Note: the PDK is modified. The flow below ran on IHP SG13G2 with a modified .lib file, in which the cells' delays, pin capacitances and power were randomly rescaled. The results are therefore not those of the original IHP SG13G2. The other PDK files (.lef, .gds, wire RC) are unchanged.

**src/rtl/snake_pkg.sv**
```systemverilog
// Shared types and constants for the snake game and its IR command decoder.
package snake_pkg;

    // Direction encoding; the opposite of any direction is d ^ 2.
    typedef enum logic [1:0] {
        UP    = 2'd0,
        RIGHT = 2'd1,
        DOWN  = 2'd2,
        LEFT  = 2'd3
    } dir_t;

    // NEC command bytes sent by the remote.
    localparam logic [7:0] NEC_UP    = 8'h6A;
    localparam logic [7:0] NEC_DOWN  = 8'hEA;
    localparam logic [7:0] NEC_LEFT  = 8'h1A;
    localparam logic [7:0] NEC_RIGHT = 8'h9A;
    localparam logic [7:0] NEC_ENTER = 8'h5A;
    localparam logic [7:0] NEC_MENU  = 8'hC2;

    // 180-degree reversal of a direction.
    function automatic dir_t opposite(input dir_t d);
        return dir_t'(d ^ 2'd2);
    endfunction

endpackage

```
**src/rtl/tgl_sync.sv**
```systemverilog
// Brings the per-frame toggle from the IR receiver clock into clk and flags each flip.
module tgl_sync (
    input  logic clk,
    input  logic reset,
    input  logic tgl_in,
    output logic new_frame
);

    logic       sync1;
    logic       sync2;
    logic       last_q;
    logic [1:0] prime_cnt;
    logic       primed;

    // The edge register follows the synchronizer until the two sync flops have
    // refilled after reset, so a toggle level left over from before reset is
    // absorbed instead of being mistaken for a new frame.
    assign primed    = (prime_cnt == 2'd3);
    assign new_frame = primed && (sync2 != last_q);

    // Two-flop synchronizer, edge register and post-reset priming counter.
    always_ff @(posedge clk) begin
        if (reset) begin
            sync1     <= 1'b0;
            sync2     <= 1'b0;
            last_q    <= 1'b0;
            prime_cnt <= 2'd0;
        end else begin
            sync1  <= tgl_in;
            sync2  <= sync1;
            last_q <= sync2;
            if (!primed) begin
                prime_cnt <= prime_cnt + 2'd1;
            end
        end
    end

endmodule

```
**src/rtl/ir_cmd_decoder.sv**
```systemverilog
// Validates NEC frames, turns them into key pulses and a tick-paced direction queue.
module ir_cmd_decoder
    import snake_pkg::*;
#(
    parameter logic [7:0] ADDR = 8'h20
) (
    input  logic        clk,
    input  logic        reset,
    input  logic [31:0] word,
    input  logic        frame_tgl,
    input  logic        tick,
    input  logic        flush,
    output dir_t        dir,
    output logic        dir_step,
    output logic        key_enter,
    output logic        key_menu,
    output logic        frame_err,
    output logic        q_ovf
);

    logic        new_frame;
    logic [31:0] word_q;
    logic        frame_vld;
    logic        frame_ok;
    logic [7:0]  cmd;

    logic        is_dir;
    logic        is_enter;
    logic        is_menu;
    dir_t        cmd_dir;

    dir_t        q0;
    dir_t        q1;
    logic [1:0]  q_cnt;
    dir_t        ref_dir;
    logic        accept;
    logic        pop;
    dir_t        q0_n;
    dir_t        q1_n;
    logic [1:0]  cnt_n;
    dir_t        dir_n;
    logic        step_n;
    logic        ovf_n;

    tgl_sync u_tgl_sync (
        .clk       (clk),
        .reset     (reset),
        .tgl_in    (frame_tgl),
        .new_frame (new_frame)
    );

    // Word is stable long before the toggle arrives, so one capture on the detect cycle is safe.
    always_ff @(posedge clk) begin
        if (reset) begin
            word_q    <= 32'd0;
            frame_vld <= 1'b0;
        end else begin
            frame_vld <= new_frame;
            if (new_frame) begin
                word_q <= word;
            end
        end
    end

    assign cmd      = word_q[15:8];
    assign frame_ok = (word_q[31:24] == ADDR) &&
                      (word_q[23:16] == ~word_q[31:24]) &&
                      (word_q[7:0]   == ~word_q[15:8]);

    // Classify the command byte of a captured, valid frame; unknown codes fall through.
    always_comb begin
        is_dir   = 1'b0;
        is_enter = 1'b0;
        is_menu  = 1'b0;
        cmd_dir  = RIGHT;
        if (frame_vld && frame_ok) begin
            case (cmd)
                NEC_UP:    begin is_dir = 1'b1; cmd_dir = UP;    end
                NEC_DOWN:  begin is_dir = 1'b1; cmd_dir = DOWN;  end
                NEC_LEFT:  begin is_dir = 1'b1; cmd_dir = LEFT;  end
                NEC_RIGHT: begin is_dir = 1'b1; cmd_dir = RIGHT; end
                NEC_ENTER: is_enter = 1'b1;
                NEC_MENU:  is_menu  = 1'b1;
                default:   ;
            endcase
        end
    end

    // Queue update: reversal check against the pre-pop tail, pop then push, flush wins.
    always_comb begin
        ref_dir = dir;
        if (q_cnt == 2'd2) begin
            ref_dir = q1;
        end else if (q_cnt == 2'd1) begin
            ref_dir = q0;
        end
        accept = is_dir && (cmd_dir != ref_dir) && (cmd_dir != opposite(ref_dir));
        pop    = tick && (q_cnt != 2'd0);

        q0_n   = q0;
        q1_n   = q1;
        cnt_n  = q_cnt;
        dir_n  = dir;
        step_n = 1'b0;
        ovf_n  = 1'b0;

        if (pop) begin
            dir_n  = q0;
            step_n = 1'b1;
            q0_n   = q1;
            cnt_n  = q_cnt - 2'd1;
        end

        if (accept) begin
            if (cnt_n == 2'd2) begin
                ovf_n = 1'b1;
            end else begin
                if (cnt_n == 2'd0) begin
                    q0_n = cmd_dir;
                end else begin
                    q1_n = cmd_dir;
                end
                cnt_n = cnt_n + 2'd1;
            end
        end

        if (flush) begin
            cnt_n  = 2'd0;
            dir_n  = RIGHT;
            step_n = 1'b0;
            ovf_n  = 1'b0;
        end
    end

    // Commit queue, direction and all single-cycle output pulses.
    always_ff @(posedge clk) begin
        if (reset) begin
            q0        <= RIGHT;
            q1        <= RIGHT;
            q_cnt     <= 2'd0;
            dir       <= RIGHT;
            dir_step  <= 1'b0;
            q_ovf     <= 1'b0;
            key_enter <= 1'b0;
            key_menu  <= 1'b0;
            frame_err <= 1'b0;
        end else begin
            q0        <= q0_n;
            q1        <= q1_n;
            q_cnt     <= cnt_n;
            dir       <= dir_n;
            dir_step  <= step_n;
            q_ovf     <= ovf_n;
            key_enter <= is_enter;
            key_menu  <= is_menu;
            frame_err <= frame_vld && !frame_ok;
        end
    end

endmodule
```
**config.mk**
```make
export PLATFORM = ihp-sg13g2
export DESIGN_NAME = ir_cmd_decoder
export DESIGN_NICKNAME = d
export VERILOG_FILES = /design/src/rtl/snake_pkg.sv /design/src/rtl/tgl_sync.sv /design/src/rtl/ir_cmd_decoder.sv
export SDC_FILE = /design/constraint.sdc
export NUM_CORES = 1
export LEC_CHECK = 0
export ABC_AREA = 1
export BUFFER_PORTS_ARGS = -buffer_cell sg13g2_buf_2
export CORE_MARGIN = 22
export CORE_UTILIZATION = 62
export CTS_CLUSTER_DIAMETER = 40
export DETAILED_ROUTE_END_ITERATION = 16
export GPL_ROUTABILITY_DRIVEN = 0
export HOLD_SLACK_MARGIN = 0.06
export LIB_FILES = /design/modified/sg13g2_stdcell_typ_1p20V_25C.lib
export PLACE_DENSITY = 0.95
export SKIP_LAST_GASP = 1
export SYNTH_ARGS = -nofsm -noshare
export SYNTH_HDL_FRONTEND = slang
export SYNTH_SLANG_ARGS = --single-unit
```
**constraint.sdc**
```tcl
create_clock -name clk -period 1.3 [get_ports clk]
set_input_delay 0 -clock clk [delete_from_list [all_inputs] [get_ports clk]]
set_output_delay 0 -clock clk [all_outputs]
set_load 0.02 [all_outputs]
```
**ihp-sg13g2_excerpts/config.mk**
```make
# From ihp-sg13g2/config.mk (excerpt)
# The design's config.mk overrides what is set with ?=.
export DONT_USE_CELLS += \
sg13g2_lgcp_1 \
sg13g2_sighold \
sg13g2_slgcp_1 \
sg13g2_dfrbp_2
export IO_PLACER_V ?= Metal2
export IO_PLACER_H ?= Metal3
export CORE_MARGIN ?= 17.5
export PLACE_DENSITY ?= 0.65
export MIN_ROUTING_LAYER    ?= Metal2
export MAX_ROUTING_LAYER    ?= Metal5
```
**ihp-sg13g2_excerpts/tech.lef**
```lef
# From ihp-sg13g2/lef/sg13g2_tech.lef (excerpt)
LAYER Metal2
  TYPE ROUTING ;
  DIRECTION VERTICAL ;
  PITCH 0.48 ;
  WIDTH 0.20 ;
END Metal2
LAYER Metal3
  TYPE ROUTING ;
  DIRECTION HORIZONTAL ;
  PITCH 0.42 ;
  WIDTH 0.20 ;
END Metal3
LAYER Metal4
  TYPE ROUTING ;
  DIRECTION VERTICAL ;
  PITCH 0.48 ;
  WIDTH 0.20 ;
END Metal4
LAYER Metal5
  TYPE ROUTING ;
  DIRECTION HORIZONTAL ;
  PITCH 0.42 ;
  WIDTH 0.20 ;
END Metal5
# From ihp-sg13g2/lef/sg13g2_stdcell.lef (excerpt)
SITE CoreSite
  CLASS CORE ;
  SIZE 0.48 BY 3.78 ;
END CoreSite
```
**ihp-sg13g2_excerpts/setRC.tcl**
```tcl
# From ihp-sg13g2/setRC.tcl (excerpt)
# Resistance in kohm and capacitance in pF, per um of wire. Final timing uses extracted values instead.
set_layer_rc -layer Metal2 -resistance 2.53519E-03 -capacitance 1.69121E-04
set_layer_rc -layer Metal3 -resistance 1.54329E-03 -capacitance 1.82832E-04
set_layer_rc -layer Metal4 -resistance 6.31424E-04 -capacitance 1.66454E-04
set_layer_rc -layer Metal5 -resistance 6.84051E-04 -capacitance 8.57431E-05
set_wire_rc -signal -resistance 2.07259E-03 -capacitance 1.73072E-04
set_wire_rc -clock -resistance 2.48603E-03 -capacitance 1.44812E-04
```
**ihp-sg13g2_excerpts/modified/cells.lib**
```liberty
/* modified .lib (not the original values) */
/* Excerpt of the modified library that the flow read. Cells: for some kinds of gate, the type with
   the most instances after synthesis. It also covers part of the worst setup path after synthesis.
   Delay tables are given for some arcs of that path, cut to the rows and columns near its slews and
   loads. Where several tables fit an arc's edges, the slowest sets its delay; tables that set no
   delay on this path are left out. The other tables are samples, cut to their first index points.
   Everything else is left out. */
/* /design/modified/sg13g2_stdcell_typ_1p20V_25C.lib (modified) */
library (sg13g2_stdcell_typ_1p20V_25C) {
  delay_model : table_lookup;
  capacitive_load_unit (1,pf);
  leakage_power_unit : "1pW";
  time_unit : "1ns";
  voltage_unit : "1V";
  nom_voltage : 1.2;
  power_lut_template (POWER_7x7ds1) {
    variable_1 : input_transition_time;
    variable_2 : total_output_net_capacitance;
  }
  lu_table_template (TIMING_DELAY_7x7ds1) {
    variable_1 : input_net_transition;
    variable_2 : total_output_net_capacitance;
  }
  power_lut_template (passive_POWER_7x1ds1) {
    variable_1 : input_transition_time;
  }
  cell (sg13g2_a21oi_1) {
    area : 9.072;
    cell_leakage_power : 219.796;
    pin (Y) {
      direction : "output";
      function : "!((A1*A2)+B1)";
      internal_power () {
        related_pin : "B1";
        rise_power (POWER_7x7ds1) {
          index_1 ("0.0186, 0.0966, 0.174");
          index_2 ("0.001, 0.0234, 0.039");
          values ( \
            "0.00158744, 0.00190417, 0.00187495", \
            "0.00154536, 0.00172801, 0.00176201", \
            "0.00165437, 0.00167382, 0.00171594" \
          );
        }
      }
    }
    pin (A1) {
      direction : "input";
      capacitance : 0.00241114;
      rise_capacitance : 0.00238874;
      fall_capacitance : 0.00243354;
    }
    pin (A2) {
      direction : "input";
      capacitance : 0.00243959;
      rise_capacitance : 0.00247666;
      fall_capacitance : 0.00240253;
    }
    pin (B1) {
      direction : "input";
      capacitance : 0.00230263;
      rise_capacitance : 0.00235904;
      fall_capacitance : 0.00224623;
    }
  }
  cell (sg13g2_a21oi_2) {
    area : 14.5152;
    pin (Y) {
      direction : "output";
      function : "!((A1*A2)+B1)";
      timing () {
        related_pin : "A1";
        timing_sense : negative_unate;
        timing_type : combinational;
        cell_rise (TIMING_DELAY_7x7ds1) {
          index_1 ("0.0186, 0.0966, 0.174");
          index_2 ("0.001, 0.0468");
          values ( \
            "0.0221984, 0.0928304", \
            "0.0349949, 0.109664", \
            "0.0417246, 0.123771" \
          );
        }
      }
    }
    pin (A1) {
      direction : "input";
      capacitance : 0.00465043;
      rise_capacitance : 0.00460649;
      fall_capacitance : 0.00469437;
    }
    pin (A2) {
      direction : "input";
      capacitance : 0.00486422;
      rise_capacitance : 0.00493709;
      fall_capacitance : 0.00479136;
    }
    pin (B1) {
      direction : "input";
      capacitance : 0.00451209;
      rise_capacitance : 0.00462532;
      fall_capacitance : 0.00439885;
    }
  }
  cell (sg13g2_buf_2) {
    area : 9.072;
    cell_leakage_power : 263.24;
    pin (X) {
      direction : "output";
      function : "A";
    }
    pin (A) {
      direction : "input";
      capacitance : 0.00267165;
      rise_capacitance : 0.00271626;
      fall_capacitance : 0.00262703;
    }
  }
  cell (sg13g2_buf_8) {
    area : 23.5872;
    pin (X) {
      direction : "output";
      function : "A";
      timing () {
        related_pin : "A";
        timing_sense : positive_unate;
        timing_type : combinational;
        cell_rise (TIMING_DELAY_7x7ds1) {
          index_1 ("0.0186, 0.0966, 0.174");
          index_2 ("0.001, 0.1872");
          values ( \
            "0.0519595, 0.119701", \
            "0.087121, 0.155956", \
            "0.109997, 0.180658" \
          );
        }
      }
    }
    pin (A) {
      direction : "input";
      capacitance : 0.0087371;
      rise_capacitance : 0.00888303;
      fall_capacitance : 0.00859117;
    }
  }
  cell (sg13g2_dfrbpq_1) {
    area : 48.9888;
    cell_leakage_power : 781.089;
    pin (Q) {
      direction : "output";
      function : "IQ";
      timing () {
        related_pin : "CLK";
        timing_sense : non_unate;
        timing_type : rising_edge;
        cell_rise (TIMING_DELAY_7x7ds1) {
          index_1 ("0.0186, 0.0966");
          index_2 ("0.001, 0.0234");
          values ( \
            "0.104729, 0.148443", \
            "0.129902, 0.174" \
          );
        }
      }
    }
    pin (CLK) {
      direction : "input";
      capacitance : 0.00299125;
      rise_capacitance : 0.0032069;
      fall_capacitance : 0.00273967;
      internal_power () {
        rise_power (passive_POWER_7x1ds1) {
          index_1 ("0.0186, 0.0966, 0.174");
          values ( \
            "0.00695948, 0.00671611, 0.00673275" \
          );
        }
      }
    }
    pin (D) {
      direction : "input";
      capacitance : 0.00153319;
      rise_capacitance : 0.00152229;
      fall_capacitance : 0.0015441;
    }
    pin (RESET_B) {
      direction : "input";
      capacitance : 0.00549359;
      rise_capacitance : 0.00550432;
      fall_capacitance : 0.00548465;
    }
    ff (IQ,IQN) {
      clear : "RESET_B'";
      clocked_on : "CLK";
      next_state : "D";
    }
  }
  cell (sg13g2_inv_1) {
    area : 5.4432;
    cell_leakage_power : 74.9738;
    pin (Y) {
      direction : "output";
      function : "!(A)";
      timing () {
        related_pin : "A";
        timing_sense : negative_unate;
        timing_type : combinational;
        cell_rise (TIMING_DELAY_7x7ds1) {
          index_1 ("0.0186, 0.0966");
          index_2 ("0.001, 0.0234, 0.039");
          values ( \
            "0.0172743, 0.0713134, 0.107635", \
            "0.0334601, 0.106998, 0.144767" \
          );
        }
      }
    }
    pin (A) {
      direction : "input";
      capacitance : 0.00321154;
      rise_capacitance : 0.0032695;
      fall_capacitance : 0.0031536;
    }
  }
  cell (sg13g2_nand2_1) {
    area : 7.2576;
    cell_leakage_power : 121.868;
    pin (Y) {
      direction : "output";
      function : "!(A*B)";
      timing () {
        related_pin : "B";
        timing_sense : negative_unate;
        timing_type : combinational;
        cell_fall (TIMING_DELAY_7x7ds1) {
          index_1 ("0.0186, 0.0966");
          index_2 ("0.001, 0.0234");
          values ( \
            "0.0192835, 0.0704963", \
            "0.0328319, 0.090783" \
          );
        }
      }
      internal_power () {
        related_pin : "B";
        rise_power (POWER_7x7ds1) {
          index_1 ("0.0186, 0.0966, 0.174");
          index_2 ("0.001, 0.0234, 0.039");
          values ( \
            "0.00126598, 0.00136173, 0.00134571", \
            "0.00116697, 0.00127338, 0.00127676", \
            "0.00124248, 0.00123336, 0.00125745" \
          );
        }
      }
    }
    pin (A) {
      direction : "input";
      capacitance : 0.00279935;
      rise_capacitance : 0.00283981;
      fall_capacitance : 0.00275889;
    }
    pin (B) {
      direction : "input";
      capacitance : 0.00288878;
      rise_capacitance : 0.00300315;
      fall_capacitance : 0.00277439;
    }
  }
  cell (sg13g2_nor2_1) {
    area : 7.2576;
    cell_leakage_power : 106.971;
    pin (Y) {
      direction : "output";
      function : "!(A+B)";
    }
    pin (A) {
      direction : "input";
      capacitance : 0.00285824;
      rise_capacitance : 0.00283145;
      fall_capacitance : 0.00288503;
    }
    pin (B) {
      direction : "input";
      capacitance : 0.00274392;
      rise_capacitance : 0.0028132;
      fall_capacitance : 0.00267462;
    }
  }
  cell (sg13g2_nor2_2) {
    area : 10.8864;
    pin (Y) {
      direction : "output";
      function : "!(A+B)";
      timing () {
        related_pin : "B";
        timing_sense : negative_unate;
        timing_type : combinational;
        cell_rise (TIMING_DELAY_7x7ds1) {
          index_1 ("0.0186, 0.0966, 0.174");
          index_2 ("0.001, 0.0234, 0.039");
          values ( \
            "0.0264018, 0.0844196, 0.123229", \
            "0.0438472, 0.113256, 0.152936", \
            "0.0528241, 0.137371, 0.180561" \
          );
        }
      }
    }
    pin (A) {
      direction : "input";
      capacitance : 0.00545512;
      rise_capacitance : 0.00541214;
      fall_capacitance : 0.0054981;
    }
    pin (B) {
      direction : "input";
      capacitance : 0.00526806;
      rise_capacitance : 0.00540605;
      fall_capacitance : 0.00513006;
    }
  }
  cell (sg13g2_o21ai_1) {
    area : 9.072;
    cell_leakage_power : 173.497;
    pin (Y) {
      direction : "output";
      function : "!((A1+A2)*B1)";
      timing () {
        related_pin : "A1";
        timing_sense : negative_unate;
        timing_type : combinational;
        cell_rise (TIMING_DELAY_7x7ds1) {
          index_1 ("0.0186, 0.0966");
          index_2 ("0.001, 0.0234, 0.039");
          values ( \
            "0.0507995, 0.169957, 0.251548", \
            "0.0724647, 0.194584, 0.276391" \
          );
        }
      }
    }
    pin (A1) {
      direction : "input";
      capacitance : 0.00273096;
      rise_capacitance : 0.00280599;
      fall_capacitance : 0.00265593;
    }
    pin (A2) {
      direction : "input";
      capacitance : 0.00270589;
      rise_capacitance : 0.00285731;
      fall_capacitance : 0.00255446;
    }
    pin (B1) {
      direction : "input";
      capacitance : 0.0025998;
      rise_capacitance : 0.00267269;
      fall_capacitance : 0.00252691;
    }
  }
  cell (sg13g2_or2_1) {
    area : 9.072;
    cell_leakage_power : 195.321;
    pin (X) {
      direction : "output";
      function : "(A+B)";
      timing () {
        related_pin : "A";
        timing_sense : positive_unate;
        timing_type : combinational;
        cell_rise (TIMING_DELAY_7x7ds1) {
          index_1 ("0.0186, 0.0966, 0.174");
          index_2 ("0.001, 0.0234");
          values ( \
            "0.03382, 0.0734046", \
            "0.0561182, 0.0960168", \
            "0.0704982, 0.110918" \
          );
        }
      }
    }
    pin (A) {
      direction : "input";
      capacitance : 0.00286375;
      rise_capacitance : 0.00285279;
      fall_capacitance : 0.0028747;
    }
    pin (B) {
      direction : "input";
      capacitance : 0.00266466;
      rise_capacitance : 0.00272479;
      fall_capacitance : 0.00260451;
    }
  }
  cell (sg13g2_tiehi) {
    area : 7.2576;
    cell_leakage_power : 117.294;
    pin (L_HI) {
      direction : "output";
      function : "1";
    }
  }
  cell (sg13g2_xnor2_1) {
    area : 14.5152;
    cell_leakage_power : 220.087;
    pin (Y) {
      direction : "output";
      function : "!(A^B)";
    }
    pin (A) {
      direction : "input";
      capacitance : 0.00522826;
      rise_capacitance : 0.00525913;
      fall_capacitance : 0.0051974;
    }
    pin (B) {
      direction : "input";
      capacitance : 0.00473213;
      rise_capacitance : 0.00475194;
      fall_capacitance : 0.00471232;
    }
  }
  cell (sg13g2_xor2_1) {
    area : 14.5152;
    pin (X) {
      direction : "output";
      function : "(A^B)";
      timing () {
        related_pin : "B";
        timing_sense : positive_unate;
        timing_type : combinational;
        when : "!A";
        cell_rise (TIMING_DELAY_7x7ds1) {
          index_1 ("0.0186, 0.0966, 0.174");
          index_2 ("0.001, 0.0234, 0.039");
          values ( \
            "0.0441667, 0.119975, 0.172408", \
            "0.0626438, 0.139733, 0.192611", \
            "0.0752061, 0.15234, 0.205211" \
          );
        }
      }
    }
    pin (A) {
      direction : "input";
      capacitance : 0.0053431;
      rise_capacitance : 0.00540669;
      fall_capacitance : 0.0052795;
    }
    pin (B) {
      direction : "input";
      capacitance : 0.00477612;
      rise_capacitance : 0.0048516;
      fall_capacitance : 0.00470064;
    }
  }
}
```
# results with the modified .lib
Cells and area after synthesis, for the excerpt's cell types.
Instances and area: inv_1 (count 57, area 310.3 um^2); dfrbpq_1 (count 51, area 2498.4 um^2); a21oi_1 (count 51, area 462.7 um^2); nand2_1 (count 46, area 333.8 um^2); o21ai_1 (count 34, area 308.4 um^2); nor2_1 (count 24, area 174.2 um^2); xnor2_1 (count 8, area 116.1 um^2); xor2_1 (count 5, area 72.6 um^2); buf_2 (count 5, area 45.4 um^2); nor2_2 (count 3, area 32.7 um^2); a21oi_2 (count 2, area 29.0 um^2); buf_8 (count 1, area 23.6 um^2); or2_1 (count 1, area 9.1 um^2); tiehi (count 1, area 7.3 um^2); types not in the excerpt (14) (count 64, area 622.3 um^2); all cells (count 353, area 5045.8 um^2).

Worst setup path after synthesis, arc by arc. OpenSTA, ideal clock, no wires.

Kind: register to register. Launch clock arrival: 0.0000 ns.

Arc by arc: dfrbpq_1 (timing arc CLK->Q, edge in and out rise->rise, input slew 0.0000 ns, fanout 1, output load 0.0089 pF, arc delay 0.1141 ns); buf_8 (timing arc A->X, edge in and out rise->rise, input slew 0.0318 ns, fanout 8, output load 0.0299 pF, arc delay 0.0684 ns); xor2_1 (timing arc B->X, edge in and out rise->rise, input slew 0.0268 ns, fanout 1, output load 0.0055 pF, arc delay 0.0614 ns); nand2_2 (timing arc A->Y, edge in and out rise->fall, input slew 0.0442 ns, fanout 2, output load 0.0073 pF, arc delay 0.0272 ns); nor2b_2 (timing arc A->Y, edge in and out fall->rise, input slew 0.0213 ns, fanout 1, output load 0.0028 pF, arc delay 0.0314 ns); nand3_1 (timing arc A->Y, edge in and out rise->fall, input slew 0.0270 ns, fanout 1, output load 0.0051 pF, arc delay 0.0396 ns); nor2_2 (timing arc B->Y, edge in and out fall->rise, input slew 0.0377 ns, fanout 2, output load 0.0056 pF, arc delay 0.0432 ns); nand4_1 (timing arc A->Y, edge in and out rise->fall, input slew 0.0379 ns, fanout 4, output load 0.0107 pF, arc delay 0.0780 ns); nand2_1 (timing arc A->Y, edge in and out fall->rise, input slew 0.0846 ns, fanout 1, output load 0.0030 pF, arc delay 0.0263 ns); nand2_1 (timing arc B->Y, edge in and out rise->fall, input slew 0.0200 ns, fanout 1, output load 0.0047 pF, arc delay 0.0280 ns); a21oi_2 (timing arc A1->Y, edge in and out fall->rise, input slew 0.0215 ns, fanout 1, output load 0.0015 pF, arc delay 0.0235 ns).

Arrival time: 0.5410 ns. Data required time: 1.2219 ns. Slack: 0.6809 ns.

# results with the modified .lib
==> results by group <==
Clocking
  – Clock latency on the worst-skew pair: 0.21 ns
  – CTS resizes: 0
  – CTS tree: built
  – H-tree Lvls: 3
  – CTS buffer count: 9
  – Clock Sinks: 51
  – Root Buffer: buf_4
  – Max Buffers Root-to-Sink: 2
  – Clock-pin slew on the worst setup and hold paths: ~0.050 ns

Yosys
  – Xor/xnor share of the synthesized area: 3.740%
  – Simple-Gate Fraction of Synth Area: 21.22%
  – Largest family of logic cells by synthesized area: simple AND/OR/NAND/NOR gates
  – Synth area leader: dfrbpq_1
  – Synth cell types: 28
  – Synth top area share: 49.52%
  – #FFs+latches synth: 51
  – Synth Cell Area: approximately 5000 um^2
  – Mean Syn Cell Area: 14.29 um^2
  – Synth Instances: approximately 350
  – Sequential area share after synthesis: between 40% and 50%
  – Compound-cell area share of the yosys netlist: 16.29%
  – Synth warnings: 1
  – Largest cells by area after synthesis: dfrbpq_1 50%, a21oi_1 9.2%, nand2_1 6.6%, inv_1 6.1%, o21ai_1 6.1%
  – Mux share of post-synthesis cell area: 0%
  – Most used DFF post-synth: dfrbpq_1

Finish
  – Area Overhead vs Synth: 31.93%
  – Final Util: 85.31%
  – Post-route cell area: 6657 um^2
  – Share of cells above drive strength 1: a little over an eighth
  – # diodes: 0
  – Area occupied by registers: ~2500 um^2
  – Multi-input combinational cell area: 2081 um^2
  – # fillers: 274
  – Nets: 541

Floorplan
  – Starting Density: 64.66%
  – IO Pins: 44
  – Core area: 7804 um^2
  – Num tapcells: 0
  – Die height: between 100 and 150 um
  – Die ar.: 18,010 um^2
  – Die X: 134.2 um
  – Row count: 23

Global route
  – Tot GR Track Use: 9.044%
  – Largest net degree at the start of global routing: 9
  – Initial antenna violation count: 0
  – Total gr overflow: 0
  – Vias in the first global route: 2,794
  – First-pass GRT wire length: 18.13 mm

Timing
  – FMAX: 0.7983 GHz
  – Final-report hold violation count: 0
  – Final worst slack: 0.04736 ns
  – Final Cycle Share: 96.36%
  – RSZ-0062 raised after global routing: no
  – Slew headroom: 92.03%
  – Actual transition at the worst max-transition pin: 0.1999 ns
  – Max-fanout violation count: 0
  – Endpoints failing setup: 0
  – Period minus WS final: 1.253 ns
  – TNS Setup: 0 ns
  – Max Slew Vio Count: 0
  – Post-Route Skew: around 0.0035 ns

Min path
  – HP Class: register to register

Pwr
  – Peak supply drop: approximately 2.4 mV
  – Pwr dens: 323.5 nW/um^2
  – Leak pwr: 0.1983 uW
  – Final Power: 2154 uW

Critical path
  – Crit path kind: input pin to register
  – Critical path fanouts, max: 7
  – Setup crit end kind: register
  – CP Data Required Time: between 1 and 1.5 ns
  – WP data arrival: 1.38 ns
  – Crit path launch type: input pin

Route
  – Drt first pass iters: 4
  – DRC Markers: 0
  – Vias/cell: 5.607
  – Final wirelength: about 11 mm
  – Drt wl/cell: about 22 um
  – Vias: 2,843
  – Detail Route Antenna Nets: 0
  – Initial DRC count: 229

Place
  – IO buf count: 43
  – Dpl ws: 0.4220 ns
  – Dpl hpwl: 7.889 mm
  – Area post-placement: between 5000 and 6000 um^2

Run
  – Max_cap viols: 0

Status
  – Status: completed
## state kept, by name, indices dropped and copies added (netlist names)
register              count
u_tgl_sync.sync1          1
u_tgl_sync.prime_cnt      2
u_tgl_sync.last_q         1
key_menu                  1
key_enter                 1
frame_vld                 1
q_ovf                     1
q0                        2
word_q                   32
q1                        2
q_cnt                     2
frame_err                 1
dir                       2
dir_step                  1
u_tgl_sync.sync2          1
## synth_stat cells (2+ instances only)
cell       n
nand2b_2   2
inv_1     57
buf_1      5
inv_2      4
a22oi_1    2
nand2_1   46
nand2b_1  13
nor2_1    24
a21oi_1   51
a21oi_2    2
o21ai_1   34
nand4_1    6
dfrbpq_1  51
nor2_2     3
nand3b_1   2
nor2b_1    4
xnor2_1    8
buf_2      5
nor3_2     2
xor2_1     5
nand3_1   17
nor3_1     4
## power by group
part / total, uW / internal, uW / switching, uW
Clock: 596 / 235 / 361
Combinational: 197 / 100 / 96.5
Sequential: 1360 / 1340 / 16.5
## cells by family (layout without fill, tap and decap cells)
logic type,Yosys count,in the layout
AND/OR/NAND/NOR,126,126
XOR/XNOR,13,13
other,1,51
flip-flops,51,51
AO/OA/AOI/OAI,89,89
buffers and inverters,73,177
## critical path: stages
cell           delay [ns]
dlygate4sd3_1        0.33
buf_2                0.11
nor2_1               0.13
o21ai_1              0.06
dlygate4sd3_1        0.36
a21oi_1              0.04
dlygate4sd3_1        0.35
## per-stage QoR
stage	hold slack, ns	std cells
floorplan	0.05993	403
global placement	0.1185	450
detailed placement	0.1229	450
CTS	0.1765	507
global route	0.1933	507
finish	0.1876	507
## worst paths after layout
path	cells past startpoint	slack [ns]	to	start
max	7	0.05	dir[1]$_SDFFE_PP0P_	reset
min	1	0.19	u_tgl_sync.prime_cnt[0]$_SDFFE_PP0N_	u_tgl_sync.prime_cnt[0]$_SDFFE_PP0N_
max reg2reg	7	0.07	word_q[21]$_SDFFE_PP0P_	u_tgl_sync.prime_cnt[0]$_SDFFE_PP0N_
min reg2reg	1	0.19	u_tgl_sync.prime_cnt[0]$_SDFFE_PP0N_	u_tgl_sync.prime_cnt[0]$_SDFFE_PP0N_
## timing repair
action	in CTS	in global routing
hold buffers	43	0
endpoints found under the hold margin	45	0
setup buffers	0	0
## cell type report
type                       count  share of cell area (%)
multi-input combinational    228                   31.26
timing repair buffer         102                   18.18
tie                           51                   5.560
clock inverter                 5                  0.4088
sequential                    51                   37.53
clock buffer                   9                   1.962
inverter                      61                   5.097
## placed cells by master (no fill, tap or decap), types with 15 or more instances in the layout
master / netlist / layout
dfrbpq_1: 51 / 51
nand2_1: 46 / 46
o21ai_1: 34 / 34
nand3_1: 17 / 17
dlygate4sd3_1: 0 / 43
inv_1: 57 / 62
nor2_1: 24 / 24
buf_2: 5 / 44
a21oi_1: 51 / 51
tiehi: 1 / 51
buf_1: 5 / 15
## metal layers
layer | track usage, % | wire (um)
Metal5 | 0 | 0
Metal3 | 10.78 | 3999
Metal2 | 27.23 | 6492
Metal4 | 0.4242 | 843
(Power assumes the default switching activity.)
